--- config.mk ---
export PLATFORM = ihp-sg13g2
export DESIGN_NAME = multicycle_controller
export DESIGN_NICKNAME = d
export VERILOG_FILES = /design/src/rtl/multicycle_controller.sv
export SDC_FILE = /design/constraint.sdc
export NUM_CORES = 1
export LEC_CHECK = 0
export BUFFER_PORTS_ARGS = -buffer_cell sg13g2_buf_2
export CORE_AREA = 25 25 88 91
export DETAILED_ROUTE_END_ITERATION = 12
export DIE_AREA = 0 0 113 116
export GPL_TIMING_DRIVEN = 0
export PLACE_DENSITY = 0.44
export SETUP_SLACK_MARGIN = 0.2
export SYNTH_ARGS = -nofsm -noshare
export SYNTH_HDL_FRONTEND = slang
export SYNTH_SLANG_ARGS = --single-unit
--- constraint.sdc ---
create_clock -name clock -period 1 [get_ports clock]
set_input_delay 0.15 -clock clock [delete_from_list [all_inputs] [get_ports clock]]
set_output_delay 0.15 -clock clock [all_outputs]
set_load 0.05 [all_outputs]
--- src/rtl/multicycle_controller.sv ---
// Moore FSM sequencing the shared multicycle RV32I datapath (PC, IR, RF, ALU, memory).
// Define MEM_WAIT_EN to stall FETCH/MEM_READ/MEM_WRITE until mem_ready is high.
module multicycle_controller #(
   parameter int STATE_W   = 4,
   parameter int TRAP_HOLD = 1
) (
   input  logic       clock,
   input  logic       reset,
   input  logic [6:0] opcode,
   input  logic       zero,
   input  logic       mem_ready,
   output logic       pc_write,
   output logic       adr_select,
   output logic       ir_write,
   output logic       mem_write,
   output logic       mem_read,
   output logic       reg_write,
   output logic [1:0] ALU_select_A,
   output logic [1:0] ALU_select_B,
   output logic [1:0] result_select,
   output logic       branch,
   output logic [1:0] ALU_op,
   output logic       retired,
   output logic       illegal
);

   typedef enum logic [STATE_W-1:0] {
      FETCH, DECODE, MEM_ADR, MEM_READ, MEM_WB, MEM_WRITE,
      EXEC_R, EXEC_I, UPPER, ALU_WB, BRANCH, JAL, TRAP
   } state_t;

   state_t state, state_next;
   logic   pc_update;
   logic   adv;

`ifdef MEM_WAIT_EN
   assign adv = mem_ready;
`else
   logic unused_mem_ready;
   assign adv = 1'b1;
   assign unused_mem_ready = mem_ready;
`endif

   always_ff @(posedge clock or posedge reset) begin
      if (reset) state <= FETCH;
      else       state <= state_next;
   end

   always_comb begin
      state_next    = FETCH;
      pc_update     = 1'b0;
      adr_select    = 1'b0;
      ir_write      = 1'b0;
      mem_write     = 1'b0;
      mem_read      = 1'b0;
      reg_write     = 1'b0;
      ALU_select_A  = 2'b00;
      ALU_select_B  = 2'b00;
      result_select = 2'b00;
      branch        = 1'b0;
      ALU_op        = 2'b00;
      retired       = 1'b0;
      illegal       = 1'b0;
      case (state)
         FETCH: begin
            mem_read      = 1'b1;
            ir_write      = adv;
            pc_update     = adv;
            ALU_select_B  = 2'b10;
            result_select = 2'b10;
            state_next    = adv ? DECODE : FETCH;
         end
         DECODE: begin
            ALU_select_A = 2'b01;
            ALU_select_B = 2'b01;
            case (opcode)
               7'b0000011, 7'b0100011: state_next = MEM_ADR;
               7'b0110011:             state_next = EXEC_R;
               7'b0010011:             state_next = EXEC_I;
               7'b1100011:             state_next = BRANCH;
               7'b1101111:             state_next = JAL;
               7'b0110111, 7'b0010111: state_next = UPPER;
               default:                state_next = TRAP;
            endcase
         end
         MEM_ADR: begin
            ALU_select_A = 2'b10;
            ALU_select_B = 2'b01;
            state_next   = opcode[5] ? MEM_WRITE : MEM_READ;
         end
         MEM_READ: begin
            mem_read   = 1'b1;
            adr_select = 1'b1;
            state_next = adv ? MEM_WB : MEM_READ;
         end
         MEM_WB: begin
            reg_write     = 1'b1;
            result_select = 2'b01;
            retired       = 1'b1;
         end
         MEM_WRITE: begin
            // write strobe stays up through the stall; memory is idempotent
            mem_write  = 1'b1;
            adr_select = 1'b1;
            retired    = adv;
            state_next = adv ? FETCH : MEM_WRITE;
         end
         EXEC_R: begin
            ALU_select_A = 2'b10;
            ALU_op       = 2'b10;
            state_next   = ALU_WB;
         end
         EXEC_I: begin
            ALU_select_A = 2'b10;
            ALU_select_B = 2'b01;
            ALU_op       = 2'b10;
            state_next   = ALU_WB;
         end
         UPPER: begin
            ALU_select_A = opcode[5] ? 2'b11 : 2'b01;
            ALU_select_B = 2'b01;
            state_next   = ALU_WB;
         end
         ALU_WB: begin
            reg_write = 1'b1;
            retired   = 1'b1;
         end
         BRANCH: begin
            ALU_select_A = 2'b10;
            ALU_op       = 2'b01;
            branch       = 1'b1;
            retired      = 1'b1;
         end
         JAL: begin
            // link value old_PC+4 lands in ALU_out while PC takes the target
            ALU_select_A = 2'b01;
            ALU_select_B = 2'b10;
            pc_update    = 1'b1;
            state_next   = ALU_WB;
         end
         TRAP: begin
            illegal    = 1'b1;
            state_next = (TRAP_HOLD != 0) ? TRAP : FETCH;
         end
         default: state_next = FETCH;
      endcase
   end

   assign pc_write = pc_update | (branch & zero);

endmodule

==> results of run 1 <==
## metrics by stage
step,setup slack (ns),area (um^2)
detailed placement,-0.1084,1334
global route,-0.1151,2136
global placement,0.02234,1305
finish,-0.04971,2136
CTS,-0.03855,1970
floorplan,-0.02949,1069
## critical path, delay by kind of cell, from the launching register on
kind / cells / cell delay [ns]
flops: 1 / 0.22
simple gates: 2 / 0.24
buf+inv: 2 / 0.18
compound gates: 1 / 0.13
## routing by layer
| metal | share of wire, % | global-route usage, % | vias to the layer above |
|---|---|---|---|
| Metal1 | - | - | 407 |
| Metal2 | 61 | 9.459 | 321 |
| Metal3 | 38 | 5.039 | 4 |
| Metal4 | 0.47 | 0 | 0 |
| Metal5 | 0 | 0 | - |
## layout by cell type (no fill, tap or decap), types with 3 or more instances in the layout
master,Yosys,layout
and2_1,6,3
dfrbpq_2,0,4
o21ai_1,6,6
buf_2,0,21
nand2_2,0,3
nor2_2,3,8
nand3b_1,3,3
buf_16,0,5
nand3_1,4,4
nor3_2,2,5
buf_4,0,4
and2_2,0,3
a21oi_2,1,7
a21o_1,5,3
buf_8,4,22
nand2b_1,4,3
buf_1,2,16
## worst paths after layout
path / start / to / slack (ns) / depth (start not counted)
worst max-delay path: state[3] / pc_write / -0.05 / 5
worst min-delay path: opcode[5] / state[1] / 0.26 / 3
worst max register to register: state[3] / state[3] / 0 / 8
worst min register to register: state[0] / state[1] / 0.50 / 4
max in group asynchronous: reset / state[2] / 0.70 / 2
min in group asynchronous: reset / state[0] / 0.28 / 2
## cells by family after synthesis
| group | share of synthesized area, % |
|---|---|
| AO/OA/AOI/OAI | 20.47 |
| buffers and inverters | 12.50 |
| XOR/XNOR | 1.449 |
| flip-flops | 19.57 |
| AND/OR/NAND/NOR | 44.20 |
| multiplexers | 1.812 |
## layout make-up
cell class | instances | area share (%)
flip-flops and latches | 4 | 9.516
repair buffers | 59 | 44.10
inverters | 3 | 1.105
plain buffers | 6 | 6.627
clock buffers | 3 | 1.274
multi-input cells | 69 | 37.38
## power groups by stage
stage | clock, mW | sequential [mW] | combinational [mW]
5_1_grt | 0.110 | 0.355 | 2.52
3_5_place_dp | 0 | 0.377 | 1.42
3_3_place_gp | 0 | 0.379 | 1.41
2_1_floorplan | 0 | 0.359 | 1.07
6_report | 0.0966 | 0.353 | 2.39
4_1_cts | 0.101 | 0.348 | 2.18
## repair_timing
item	4_1_cts	5_1_grt
setup buffers	24	5
pin swaps	19	16
endpoints found under the setup margin	21	21
gates resized for setup	63	17
==> metrics.txt, run 1 <==
# TYPE chip_impl_metric gauge
chip_impl_info{name="violations",value="negative setup slack"} 1
chip_impl_metric{name="irDropWorstVdd",unit="V"} 0.009472
chip_impl_info{name="timing.critical_path.mode_cell",value="buf_8"} 1
chip_impl_metric{name="post-synth-top-area-fraction",unit="%"} 19.57
chip_impl_metric{name="fin_clk_skew",unit="ns"} 0.0008804
chip_impl_metric{name="detail_route.first_pass.iterations",unit=""} 4
chip_impl_info{name="status",value="finished, violations left"} 1
chip_impl_metric{name="synth.avg_cell_area",unit="um^2"} 12.21
chip_impl_metric{name="placement.io_buffers",unit=""} 26
chip_impl_metric{name="place_congestion",unit=""} 0.4862
chip_impl_metric{name="cts_max_path_buffers",unit=""} 2
chip_impl_info{name="max_flop_register",value="state"} 1
chip_impl_metric{name="route.metal4.wl",unit="um"} 16
chip_impl_metric{name="fin_setup_tns",unit="ns"} -0.1436
chip_impl_metric{name="die_area",unit="um^2"} 13110
chip_impl_metric{name="grt_pass1_wl",unit="um"} 5169
chip_impl_metric{name="fmax",unit="MHz"} 952.6
chip_impl_metric{name="via_count",unit=""} 732
chip_impl_metric{name="postLayoutCoreUtil",unit="%"} 53.26
chip_impl_metric{name="syn-instance-count",unit=""} 82
chip_impl_info{name="tritoncts",value="done"} 1
chip_impl_info{name="dominantRegCellSynth",value="dfrbpq_1"} 1
chip_impl_metric{name="report.power.total",unit="mW"} 2.839
chip_impl_metric{name="crit_required",unit="ns"} 0.85
chip_impl_info{name="synthMostInstantiatedCell",value="a21oi_1"} 1
chip_impl_metric{name="grt_antenna_before_repair",unit=""} 0
chip_impl_info{name="synth_top_cells_by_count",value="a21oi_1, nor2_1, and2_1, o21ai_1"} 1
chip_impl_metric{name="total_switching_power",unit="mW"} 1.192
chip_impl_metric{name="initial_utilization",unit="%"} 24.98
chip_impl_metric{name="tightestPinTransition",unit="ns"} 0.1444
chip_impl_metric{name="max_fanout_violation_count",unit=""} 0
chip_impl_metric{name="cellPowerDensity",unit="nW/um^2"} 1329
chip_impl_metric{name="path_max_fanout",unit=""} 6
chip_impl_metric{name="via_per_inst",unit=""} 5.083
chip_impl_info{name="timing.setup.critical_path_class",value="register to output port"} 1
chip_impl_metric{name="core.rowCount",unit=""} 17
chip_impl_metric{name="period_minus_slack",unit="ns"} 1.050
chip_impl_metric{name="pwr-share-seq",unit="%"} 12.4
chip_impl_metric{name="slew_headroom",unit="%"} 94.24
chip_impl_info{name="cts-root-buf",value="buf_2"} 1
chip_impl_metric{name="fraction_of_layout_cells_with_a_size_suffix_above_1",unit="%"} 64.58
chip_impl_metric{name="synthToLayoutAreaGrowth",unit="%"} 113.2
chip_impl_metric{name="netlist_area",unit="um^2"} 1002
chip_impl_metric{name="final_critical_path_setup_slack",unit="ns"} -0.04971
chip_impl_metric{name="die_h",unit="um"} 116
chip_impl_info{name="timing.critical_path.cells",value="buf_8 -> nor2b_2 -> and2_2 -> a21o_2 -> buf_8"} 1
chip_impl_metric{name="cts_sinks",unit=""} 4
chip_impl_metric{name="fp.coreArea",unit="um^2"} 4010
chip_impl_metric{name="globalRoute.totalOverflow",unit=""} 0
chip_impl_metric{name="worstSkewPairLatency",unit="ns"} 0.13
chip_impl_info{name="grt_setup_unrepaired",value="true"} 1
chip_impl_metric{name="global_route.usage.total",unit="%"} 3.515
chip_impl_metric{name="worstPathArrival",unit="ns"} 0.90
chip_impl_metric{name="placedCellCount",unit=""} 112
chip_impl_metric{name="placed_wire_length_estimate_after_detailed_placement",unit="um"} 2360
chip_impl_metric{name="final_hold_viol_count",unit=""} 0
chip_impl_metric{name="cpPeakStageDelay",unit="ns"} 0.22
chip_impl_metric{name="top_level_ports",unit=""} 28
chip_impl_info{name="top_cells_by_area_in_the_synthesized_netlist",value="dfrbpq_1, buf_8, a21oi_1"} 1
chip_impl_metric{name="number_of_flip_flops_in_the_largest_register",unit=""} 4
chip_impl_metric{name="power.static_leakage",unit="nW"} 141.4
chip_impl_metric{name="ys_seq_elements",unit=""} 4
chip_impl_metric{name="power.internal",unit="mW"} 1.647
chip_impl_metric{name="power.share.switching",unit="%"} 41.99
chip_impl_metric{name="drc",unit=""} 0
chip_impl_metric{name="cap_violations",unit=""} 0
chip_impl_metric{name="power.clock.fraction",unit="%"} 3.4
chip_impl_metric{name="cts-htree-levels",unit=""} 1
chip_impl_metric{name="totalWireLength",unit="um"} 3405
chip_impl_metric{name="post_cts_hold_buffer_count",unit=""} 0
chip_impl_metric{name="synth_warnings",unit=""} 1
chip_impl_metric{name="grt_start_max_net_pins",unit=""} 9
chip_impl_info{name="worst_setup_path_end_kind",value="output port"} 1
chip_impl_metric{name="fin_cells",unit=""} 144
chip_impl_metric{name="route.metal3.wl",unit="um"} 1296
chip_impl_metric{name="setup_viol",unit=""} 7
chip_impl_metric{name="ant_nets",unit=""} 0
chip_impl_metric{name="register_area",unit="um^2"} 203.2
chip_impl_metric{name="initialDrtViolationCount",unit=""} 35
chip_impl_info{name="start_kind",value="register"} 1
chip_impl_metric{name="ys_seq_area_share",unit="%"} 19.57
chip_impl_metric{name="timing_max_transition_violations_final",unit=""} 0
chip_impl_metric{name="number_of_global_route_vias_before_repair",unit=""} 786
chip_impl_metric{name="multi_input_area",unit="um^2"} 798.3
chip_impl_metric{name="mappedNetlistNets",unit=""} 93
chip_impl_metric{name="clkSlewWorstSetupHoldPaths",unit="ns"} 0.03
chip_impl_metric{name="die_w",unit="um"} 113
chip_impl_info{name="worst_path_slowest_cell",value="dfrbpq_2"} 1
chip_impl_metric{name="power.combinational.fraction",unit="%"} 84.2
chip_impl_metric{name="synth_cell_types",unit=""} 24
chip_impl_metric{name="taps",unit=""} 0
chip_impl_metric{name="filler_cell_count",unit=""} 247
chip_impl_info{name="post-synth-top-area-cell",value="dfrbpq_1"} 1
chip_impl_metric{name="metal2_length",unit="um"} 2093
chip_impl_metric{name="hold-worst-slack",unit="ns"} 0.2632
chip_impl_metric{name="fin_crit_sh",unit="%"} 105.0
chip_impl_info{name="layout_top_registers",value="state: 4 flops"} 1
chip_impl_metric{name="n_antenna_cell",unit=""} 0
chip_impl_metric{name="drt-wirelength-per-cell",unit="um"} 23.65
chip_impl_info{name="min-delay-path-class",value="primary input to register"} 1
chip_impl_metric{name="numCtsBuffers",unit=""} 3
chip_impl_metric{name="layout.nets",unit=""} 157
(Power assumes the default switching activity.)
==> run 2, diff against run 1 <==
--- a/config.mk
+++ b/config.mk
@@ -12,6 +12,7 @@
 export GPL_TIMING_DRIVEN = 0
 export PLACE_DENSITY = 0.44
 export SETUP_SLACK_MARGIN = 0.2
+export SKIP_CTS_REPAIR_TIMING = 1
 export SYNTH_ARGS = -nofsm -noshare
 export SYNTH_HDL_FRONTEND = slang
 export SYNTH_SLANG_ARGS = --single-unit
==> run 2 against run 1 <==
Effect of this change:
- the flow still finishes with violations (negative setup slack)
- largest power group unchanged
- design area is 8.5% lower
- wire length is 8.1% lower
- fmax hardly changed
- flip-flop and latch count stayed put
==> metrics.txt, run 2 (synthesized netlist as in run 1, its figures left out) <==
# TYPE chip_impl_metric gauge
chip_impl_info{name="status",value="finished, violations left"} 1
chip_impl_info{name="violations",value="negative setup slack"} 1
chip_impl_metric{name="fin_setup_tns",unit="ns"} -0.2002
chip_impl_metric{name="setup_viol",unit=""} 10
chip_impl_metric{name="grt_pass1_wl",unit="um"} 4226
chip_impl_info{name="tritoncts",value="done"} 1
chip_impl_metric{name="cellPowerDensity",unit="nW/um^2"} 1352
chip_impl_metric{name="multi_input_area",unit="um^2"} 778.4
chip_impl_metric{name="cts_sinks",unit=""} 4
chip_impl_metric{name="tightestPinTransition",unit="ns"} 0.1431
chip_impl_metric{name="number_of_global_route_vias_before_repair",unit=""} 664
chip_impl_metric{name="ant_nets",unit=""} 0
chip_impl_metric{name="grt_start_max_net_pins",unit=""} 9
chip_impl_metric{name="timing_max_transition_violations_final",unit=""} 0
chip_impl_info{name="layout.cells.most_common_list",value="buf_8, buf_2, buf_1"} 1
chip_impl_metric{name="layout.nets",unit=""} 150
chip_impl_info{name="start_kind",value="register"} 1
chip_impl_metric{name="detail_route.first_pass.iterations",unit=""} 4
chip_impl_metric{name="power.static_leakage",unit="nW"} 148.3
chip_impl_info{name="timing.setup.critical_path_class",value="register to output port"} 1
chip_impl_metric{name="worstPathArrival",unit="ns"} 0.90
chip_impl_metric{name="die_h",unit="um"} 116
chip_impl_metric{name="final_hold_viol_count",unit=""} 0
chip_impl_metric{name="drt-wirelength-per-cell",unit="um"} 22.83
chip_impl_metric{name="via_per_inst",unit=""} 5.073
chip_impl_metric{name="globalRoute.totalOverflow",unit=""} 0
chip_impl_metric{name="placement.io_buffers",unit=""} 26
chip_impl_metric{name="clkSlewWorstSetupHoldPaths",unit="ns"} 0.03
chip_impl_metric{name="numCtsBuffers",unit=""} 3
chip_impl_metric{name="power.internal",unit="mW"} 1.511
chip_impl_metric{name="cts_max_path_buffers",unit=""} 2
chip_impl_metric{name="n_antenna_cell",unit=""} 0
chip_impl_metric{name="fin_cells",unit=""} 137
chip_impl_metric{name="die_w",unit="um"} 113
chip_impl_metric{name="fp.coreArea",unit="um^2"} 4010
chip_impl_metric{name="dpl-instance-area",unit="um^2"} 1334
chip_impl_metric{name="final_critical_path_setup_slack",unit="ns"} -0.04955
chip_impl_info{name="layout_top_registers",value="state: 4 flops"} 1
chip_impl_metric{name="synthToLayoutAreaGrowth",unit="%"} 95.11
chip_impl_metric{name="placed_wire_length_estimate_after_detailed_placement",unit="um"} 2360
chip_impl_metric{name="crit_required",unit="ns"} 0.85
chip_impl_info{name="worst_setup_path_end_kind",value="output port"} 1
chip_impl_metric{name="number_of_flip_flops_in_the_largest_register",unit=""} 4
chip_impl_metric{name="fraction_of_layout_cells_with_a_size_suffix_above_1",unit="%"} 58.39
chip_impl_metric{name="path_max_fanout",unit=""} 5
chip_impl_metric{name="total_switching_power",unit="mW"} 1.131
chip_impl_metric{name="post-route-cell-area",unit="um^2"} 1954
chip_impl_metric{name="fin_clk_skew",unit="ns"} 0.001768
chip_impl_metric{name="fmax",unit="MHz"} 952.8
chip_impl_metric{name="die_area",unit="um^2"} 13110
chip_impl_metric{name="cap_violations",unit=""} 0
chip_impl_metric{name="placedCellCount",unit=""} 112
chip_impl_metric{name="global_route.usage.total",unit="%"} 2.904
chip_impl_info{name="cts-root-buf",value="buf_2"} 1
chip_impl_metric{name="taps",unit=""} 0
chip_impl_metric{name="totalWireLength",unit="um"} 3128
chip_impl_metric{name="hold-worst-slack",unit="ns"} 0.2619
chip_impl_metric{name="top_level_ports",unit=""} 28
chip_impl_info{name="min-delay-path-class",value="primary input to register"} 1
chip_impl_metric{name="max_fanout_violation_count",unit=""} 0
chip_impl_metric{name="initialDrtViolationCount",unit=""} 34
chip_impl_metric{name="power.clock.fraction",unit="%"} 3.6
chip_impl_metric{name="slew_headroom",unit="%"} 94.29
chip_impl_metric{name="filler_cell_count",unit=""} 259
chip_impl_metric{name="power.share.switching",unit="%"} 42.82
chip_impl_info{name="max_flop_register",value="state"} 1
chip_impl_metric{name="register_area",unit="um^2"} 203.2
chip_impl_info{name="grt_setup_unrepaired",value="true"} 1
chip_impl_metric{name="power.combinational.fraction",unit="%"} 82.5
chip_impl_metric{name="pwr-share-seq",unit="%"} 13.8
chip_impl_metric{name="irDropWorstVdd",unit="V"} 0.006829
chip_impl_metric{name="via_count",unit=""} 695
chip_impl_metric{name="place_congestion",unit=""} 0.4862
chip_impl_metric{name="grt_antenna_before_repair",unit=""} 0
chip_impl_metric{name="core.rowCount",unit=""} 17
chip_impl_metric{name="period_minus_slack",unit="ns"} 1.050
chip_impl_metric{name="worstSkewPairLatency",unit="ns"} 0.13
chip_impl_metric{name="cts-htree-levels",unit=""} 1
chip_impl_metric{name="initial_utilization",unit="%"} 24.98
chip_impl_metric{name="fin_crit_sh",unit="%"} 105.0
chip_impl_metric{name="drc",unit=""} 0
[run 2: cell count changes in the layout (fill, tap and decap cells not counted), sizes merged]
cell | before | now
buf | 68 | 61
[run 2: per-layer routing]
| layer | track usage (%) | wire (um) | vias up |
|---|---|---|---|
| Metal5 | 0 | 0 | - |
| Metal1 | - | - | 391 |
| Metal4 | 0 | 12 | 0 |
| Metal3 | 4.647 | 1266 | 4 |
| Metal2 | 7.208 | 1849 | 300 |
[run 2: area by class of cell]
type	count	share of cell area, %
Buffer	6	7.242
Sequential cell	4	10.40
Timing Repair Buffer	52	40.02
Multi-Input combinational cell	69	39.83
Clock buffer	3	1.393
Inverter	3	1.114
[run 2: power groups by stage]
stage | clock, mW | sequential [mW] | combinational, mW
final | 0.0964 | 0.365 | 2.18
after global routing | 0.111 | 0.369 | 2.30
after CTS | 0.101 | 0.375 | 1.43
after detailed placement | 0 | 0.377 | 1.42
after global placement | 0 | 0.379 | 1.41
after floorplan | 0 | 0.359 | 1.07
[run 2: worst paths after layout]
path                            from        to  slack [ns]  depth (start not counted)
setup reg to reg            state[2]  state[2]        0.09                          7
hold reg to reg             state[2]  state[3]        0.48                          4
max in group asynchronous      reset  state[2]        0.70                          2
min in group asynchronous      reset  state[0]        0.28                          2
hold / removal             opcode[5]  state[1]        0.26                          3
setup / recovery            state[2]  pc_write       -0.05                          6
[run 2: through the flow]
stage | power, mW | util (%) | worst slack (ns)
floorplan | 1.432 | - | -0.02949
global placement | 1.786 | 32.53 | 0.02234
detailed placement | 1.800 | 33.26 | -0.1084
CTS | 1.903 | 33.94 | -0.2654
global route | 2.784 | 48.73 | -0.09970
finish | 2.642 | 48.73 | -0.04955
[run 2: critical path: stages, from the launching register on]
cell	delay, ns
dfrbpq_2	0.21
buf_8	0.09
buf_16	0.07
nor2b_2	0.05
and2_2	0.13
a21o_2	0.12
buf_8	0.09
==> run 3, diff against run 2 <==
--- a/config.mk
+++ b/config.mk
@@ -5,12 +5,15 @@
 export SDC_FILE = /design/constraint.sdc
 export NUM_CORES = 1
 export LEC_CHECK = 0
+export ABC_AREA = 1
 export BUFFER_PORTS_ARGS = -buffer_cell sg13g2_buf_2
+export CELL_PAD_IN_SITES_DETAIL_PLACEMENT = 2
+export CELL_PAD_IN_SITES_GLOBAL_PLACEMENT = 2
 export CORE_AREA = 25 25 88 91
 export DETAILED_ROUTE_END_ITERATION = 12
 export DIE_AREA = 0 0 113 116
 export GPL_TIMING_DRIVEN = 0
-export PLACE_DENSITY = 0.44
+export PLACE_DENSITY = 0.73
 export SETUP_SLACK_MARGIN = 0.2
 export SKIP_CTS_REPAIR_TIMING = 1
 export SYNTH_ARGS = -nofsm -noshare
==> run 3 against run 2 <==
Effect of this change:
- combinational power shrank 21%
- largest cell class is now multi-input gates
- the flow still finishes with violations (negative setup slack)
- power shrank 17%
- critical path type unchanged
- sequential power is essentially flat
- die area is the same
- cell count grew 3.6%
- count of clock-buffer cells in the layout grew 1
- flip-flop and latch count is the same
- global-route usage grew 0.29 points
- non-clock buffer count shrank 9
- via count grew 9.6%
==> metrics.txt, run 3 <==
# TYPE chip_impl_metric gauge
chip_impl_info{name="layout_top_registers",value="state: 4 flops"} 1
chip_impl_metric{name="mappedNetlistNets",unit=""} 102
chip_impl_metric{name="r2r.worst_path.cells",unit=""} 8
chip_impl_metric{name="setup_viol",unit=""} 15
chip_impl_metric{name="netlist_area",unit="um^2"} 909.0
chip_impl_metric{name="final_hold_viol_count",unit=""} 0
chip_impl_metric{name="route.metal4.wl",unit="um"} 77
chip_impl_metric{name="global_route.usage.total",unit="%"} 3.194
chip_impl_metric{name="core.rowCount",unit=""} 17
chip_impl_info{name="max_flop_register",value="state"} 1
chip_impl_metric{name="path_max_fanout",unit=""} 4
chip_impl_metric{name="cts-htree-levels",unit=""} 1
chip_impl_metric{name="power.static_leakage",unit="nW"} 159.2
chip_impl_metric{name="die_w",unit="um"} 113
chip_impl_info{name="worst_path_slowest_cell",value="dfrbpq_2"} 1
chip_impl_metric{name="total_switching_power",unit="mW"} 1.093
chip_impl_info{name="synth_top_cells_by_count",value="inv_1, nand2_1, nor2_1"} 1
chip_impl_metric{name="via_count",unit=""} 762
chip_impl_info{name="rr_startpoint",value="state[2]"} 1
chip_impl_metric{name="number_of_flip_flops_in_the_largest_register",unit=""} 4
chip_impl_metric{name="final_critical_path_setup_slack",unit="ns"} -0.1363
chip_impl_metric{name="worstPathArrival",unit="ns"} 0.99
chip_impl_metric{name="metal2_length",unit="um"} 2203
chip_impl_metric{name="cap_violations",unit=""} 0
chip_impl_metric{name="irDropWorstVdd",unit="V"} 0.01373
chip_impl_metric{name="pwr-share-seq",unit="%"} 16.4
chip_impl_metric{name="cellPowerDensity",unit="nW/um^2"} 1332
chip_impl_metric{name="power.share.switching",unit="%"} 49.54
chip_impl_metric{name="initialDrtViolationCount",unit=""} 45
chip_impl_metric{name="detail_route.first_pass.iterations",unit=""} 4
chip_impl_metric{name="layout.nets",unit=""} 154
chip_impl_metric{name="grt_antenna_before_repair",unit=""} 0
chip_impl_metric{name="numCtsBuffers",unit=""} 3
chip_impl_metric{name="max_fanout_violation_count",unit=""} 0
chip_impl_metric{name="cpPeakStageDelay",unit="ns"} 0.21
chip_impl_metric{name="syn-instance-count",unit=""} 91
chip_impl_metric{name="cts_sinks",unit=""} 4
chip_impl_metric{name="fraction_of_layout_cells_with_a_size_suffix_above_1",unit="%"} 59.15
chip_impl_metric{name="grt_start_max_net_pins",unit=""} 7
chip_impl_metric{name="number_of_global_route_vias_before_repair",unit=""} 728
chip_impl_metric{name="power.clock.fraction",unit="%"} 5.2
chip_impl_metric{name="globalRoute.totalOverflow",unit=""} 0
chip_impl_metric{name="taps",unit=""} 0
chip_impl_info{name="top_cells_by_area_in_the_synthesized_netlist",value="dfrbpq_1, nand2_1, nor2_1"} 1
chip_impl_metric{name="clkSlewWorstSetupHoldPaths",unit="ns"} 0.03
chip_impl_metric{name="ys_seq_elements",unit=""} 4
chip_impl_metric{name="ys_seq_area_share",unit="%"} 21.56
chip_impl_info{name="layout_commonest_cell",value="buf_1"} 1
chip_impl_metric{name="totalWireLength",unit="um"} 3761
chip_impl_info{name="hp-start",value="opcode[5]"} 1
chip_impl_metric{name="via_per_inst",unit=""} 5.366
chip_impl_metric{name="slew_headroom",unit="%"} 93.47
chip_impl_info{name="hold-path-endpoint",value="state[1]"} 1
chip_impl_metric{name="fin_clk_skew",unit="ns"} 0.006078
chip_impl_metric{name="synthToLayoutAreaGrowth",unit="%"} 82.24
chip_impl_info{name="cts-root-buf",value="buf_2"} 1
chip_impl_metric{name="fp.coreArea",unit="um^2"} 4010
chip_impl_info{name="worstReg2RegEnd",value="state[0]"} 1
chip_impl_info{name="tritoncts",value="done"} 1
chip_impl_info{name="grt_setup_unrepaired",value="true"} 1
chip_impl_metric{name="placement.io_buffers",unit=""} 26
chip_impl_metric{name="power.internal",unit="mW"} 1.113
chip_impl_metric{name="timing_max_transition_violations_final",unit=""} 0
chip_impl_metric{name="post-synth-top-area-fraction",unit="%"} 21.56
chip_impl_metric{name="setup.reg_to_reg.worst_slack",unit="ns"} -0.02
chip_impl_info{name="status",value="finished, violations left"} 1
chip_impl_metric{name="worst-path-buf-inv",unit=""} 3
chip_impl_metric{name="die_area",unit="um^2"} 13110
chip_impl_metric{name="tightestPinTransition",unit="ns"} 0.1638
chip_impl_info{name="worst_setup_path_end_kind",value="output port"} 1
chip_impl_info{name="post-synth-top-area-cell",value="dfrbpq_1"} 1
chip_impl_metric{name="synth_cell_types",unit=""} 20
chip_impl_metric{name="place_congestion",unit=""} 0.5253
chip_impl_metric{name="initial_utilization",unit="%"} 22.67
chip_impl_metric{name="die_h",unit="um"} 116
chip_impl_metric{name="fmax",unit="MHz"} 880.0
chip_impl_metric{name="worstSkewPairLatency",unit="ns"} 0.14
chip_impl_metric{name="synth_warnings",unit=""} 1
chip_impl_info{name="start_kind",value="register"} 1
chip_impl_info{name="layout.cells.most_common_list",value="buf_1, buf_2, nor2_2"} 1
chip_impl_metric{name="ant_nets",unit=""} 0
chip_impl_metric{name="top_level_ports",unit=""} 28
chip_impl_info{name="timing.setup.critical_path_class",value="register to output port"} 1
chip_impl_metric{name="fin_crit_sh",unit="%"} 113.6
chip_impl_metric{name="cts_max_path_buffers",unit=""} 2
chip_impl_metric{name="power.combinational.fraction",unit="%"} 78.4
chip_impl_metric{name="postLayoutCoreUtil",unit="%"} 41.31
chip_impl_info{name="min-delay-path-class",value="primary input to register"} 1
chip_impl_info{name="timing.critical_path.cells",value="inv_2 -> nor3_1 -> inv_1 -> nor2_2 -> a21o_2 -> buf_8"} 1
chip_impl_metric{name="pre_cts_ws",unit="ns"} -0.1674
chip_impl_metric{name="drc",unit=""} 0
chip_impl_metric{name="grt_pass1_wl",unit="um"} 4694
chip_impl_metric{name="hold-worst-slack",unit="ns"} 0.2055
chip_impl_info{name="cp_top_family",value="simple AND/OR/NAND/NOR gates"} 1
chip_impl_metric{name="n_antenna_cell",unit=""} 0
chip_impl_metric{name="synth.avg_cell_area",unit="um^2"} 9.989
chip_impl_metric{name="fin_cells",unit=""} 142
chip_impl_metric{name="placed_wire_length_estimate_after_detailed_placement",unit="um"} 2553
chip_impl_metric{name="placedCellCount",unit=""} 117
chip_impl_metric{name="drt-wirelength-per-cell",unit="um"} 26.49
chip_impl_info{name="dominantRegCellSynth",value="dfrbpq_1"} 1
chip_impl_metric{name="crit_required",unit="ns"} 0.85
chip_impl_info{name="violations",value="negative setup slack"} 1
chip_impl_metric{name="route.metal3.wl",unit="um"} 1480
chip_impl_metric{name="period_minus_slack",unit="ns"} 1.136
chip_impl_metric{name="holdPathStages",unit=""} 2
run 3: cell count changes in the layout (fill, tap and decap cells not counted), sizes merged, moves of 5 or more:
cell,change
buf,-8
a21oi,-5
inv,+17
nor2,+9
and2,-5
nand2,+20
run 3: logic make-up (layout without fill, tap and decap cells):
group	after synthesis	count (layout)	synth area share [%]
buf+inv	22	73	15.17
compound gates	7	7	7.385
simple gates	58	58	55.89
flops	4	4	21.56
run 3: how the worst max path moves through the flow:
stage	slack (ns)	cells past startpoint	end	start
after floorplan	-0.06	6	pc_write	state[2]
after global placement	-0.08	8	ALU_select_A[0]	state[0]
after detailed placement	-0.17	8	ALU_select_A[0]	state[0]
after CTS	-0.33	8	ALU_select_A[0]	state[0]
after global routing	-0.23	6	pc_write	state[1]
final	-0.14	6	pc_write	state[1]
run 3: power by group through the flow:
stage | registers, mW | logic (mW) | clock network, mW
global route | 0.372 | 1.84 | 0.131
global placement | 0.351 | 1.11 | 0
detailed placement | 0.353 | 1.14 | 0
finish | 0.362 | 1.73 | 0.115
floorplan | 0.336 | 0.813 | 0
CTS | 0.351 | 1.15 | 0.113
run 3: layer usage:
layer	share of wire, %	global-route usage, %
Metal2	59	8.228
Metal4	2.0	0
Metal5	0	0
Metal3	39	4.871
run 3: cell type report:
class / instances / area, um^2
Multi-Input combinational cell: 65 / 649.6
Clock buffer: 4 / 34.47
Inverter: 20 / 134.3
Sequential cell: 4 / 203.2
Fill cell: 291 / 2353
Timing Repair Buffer: 47 / 604.2
Buffer: 2 / 30.84
run 3: per-stage QoR:
step	area [um^2]	setup TNS, ns	power (mW)
after floorplan	967.1	-0.1288	1.149
after global placement	1203	-0.2327	1.463
after detailed placement	1203	-0.4848	1.497
after CTS	1237	-1.992	1.611
after global routing	1657	-2.360	2.343
final	1657	-0.9354	2.206
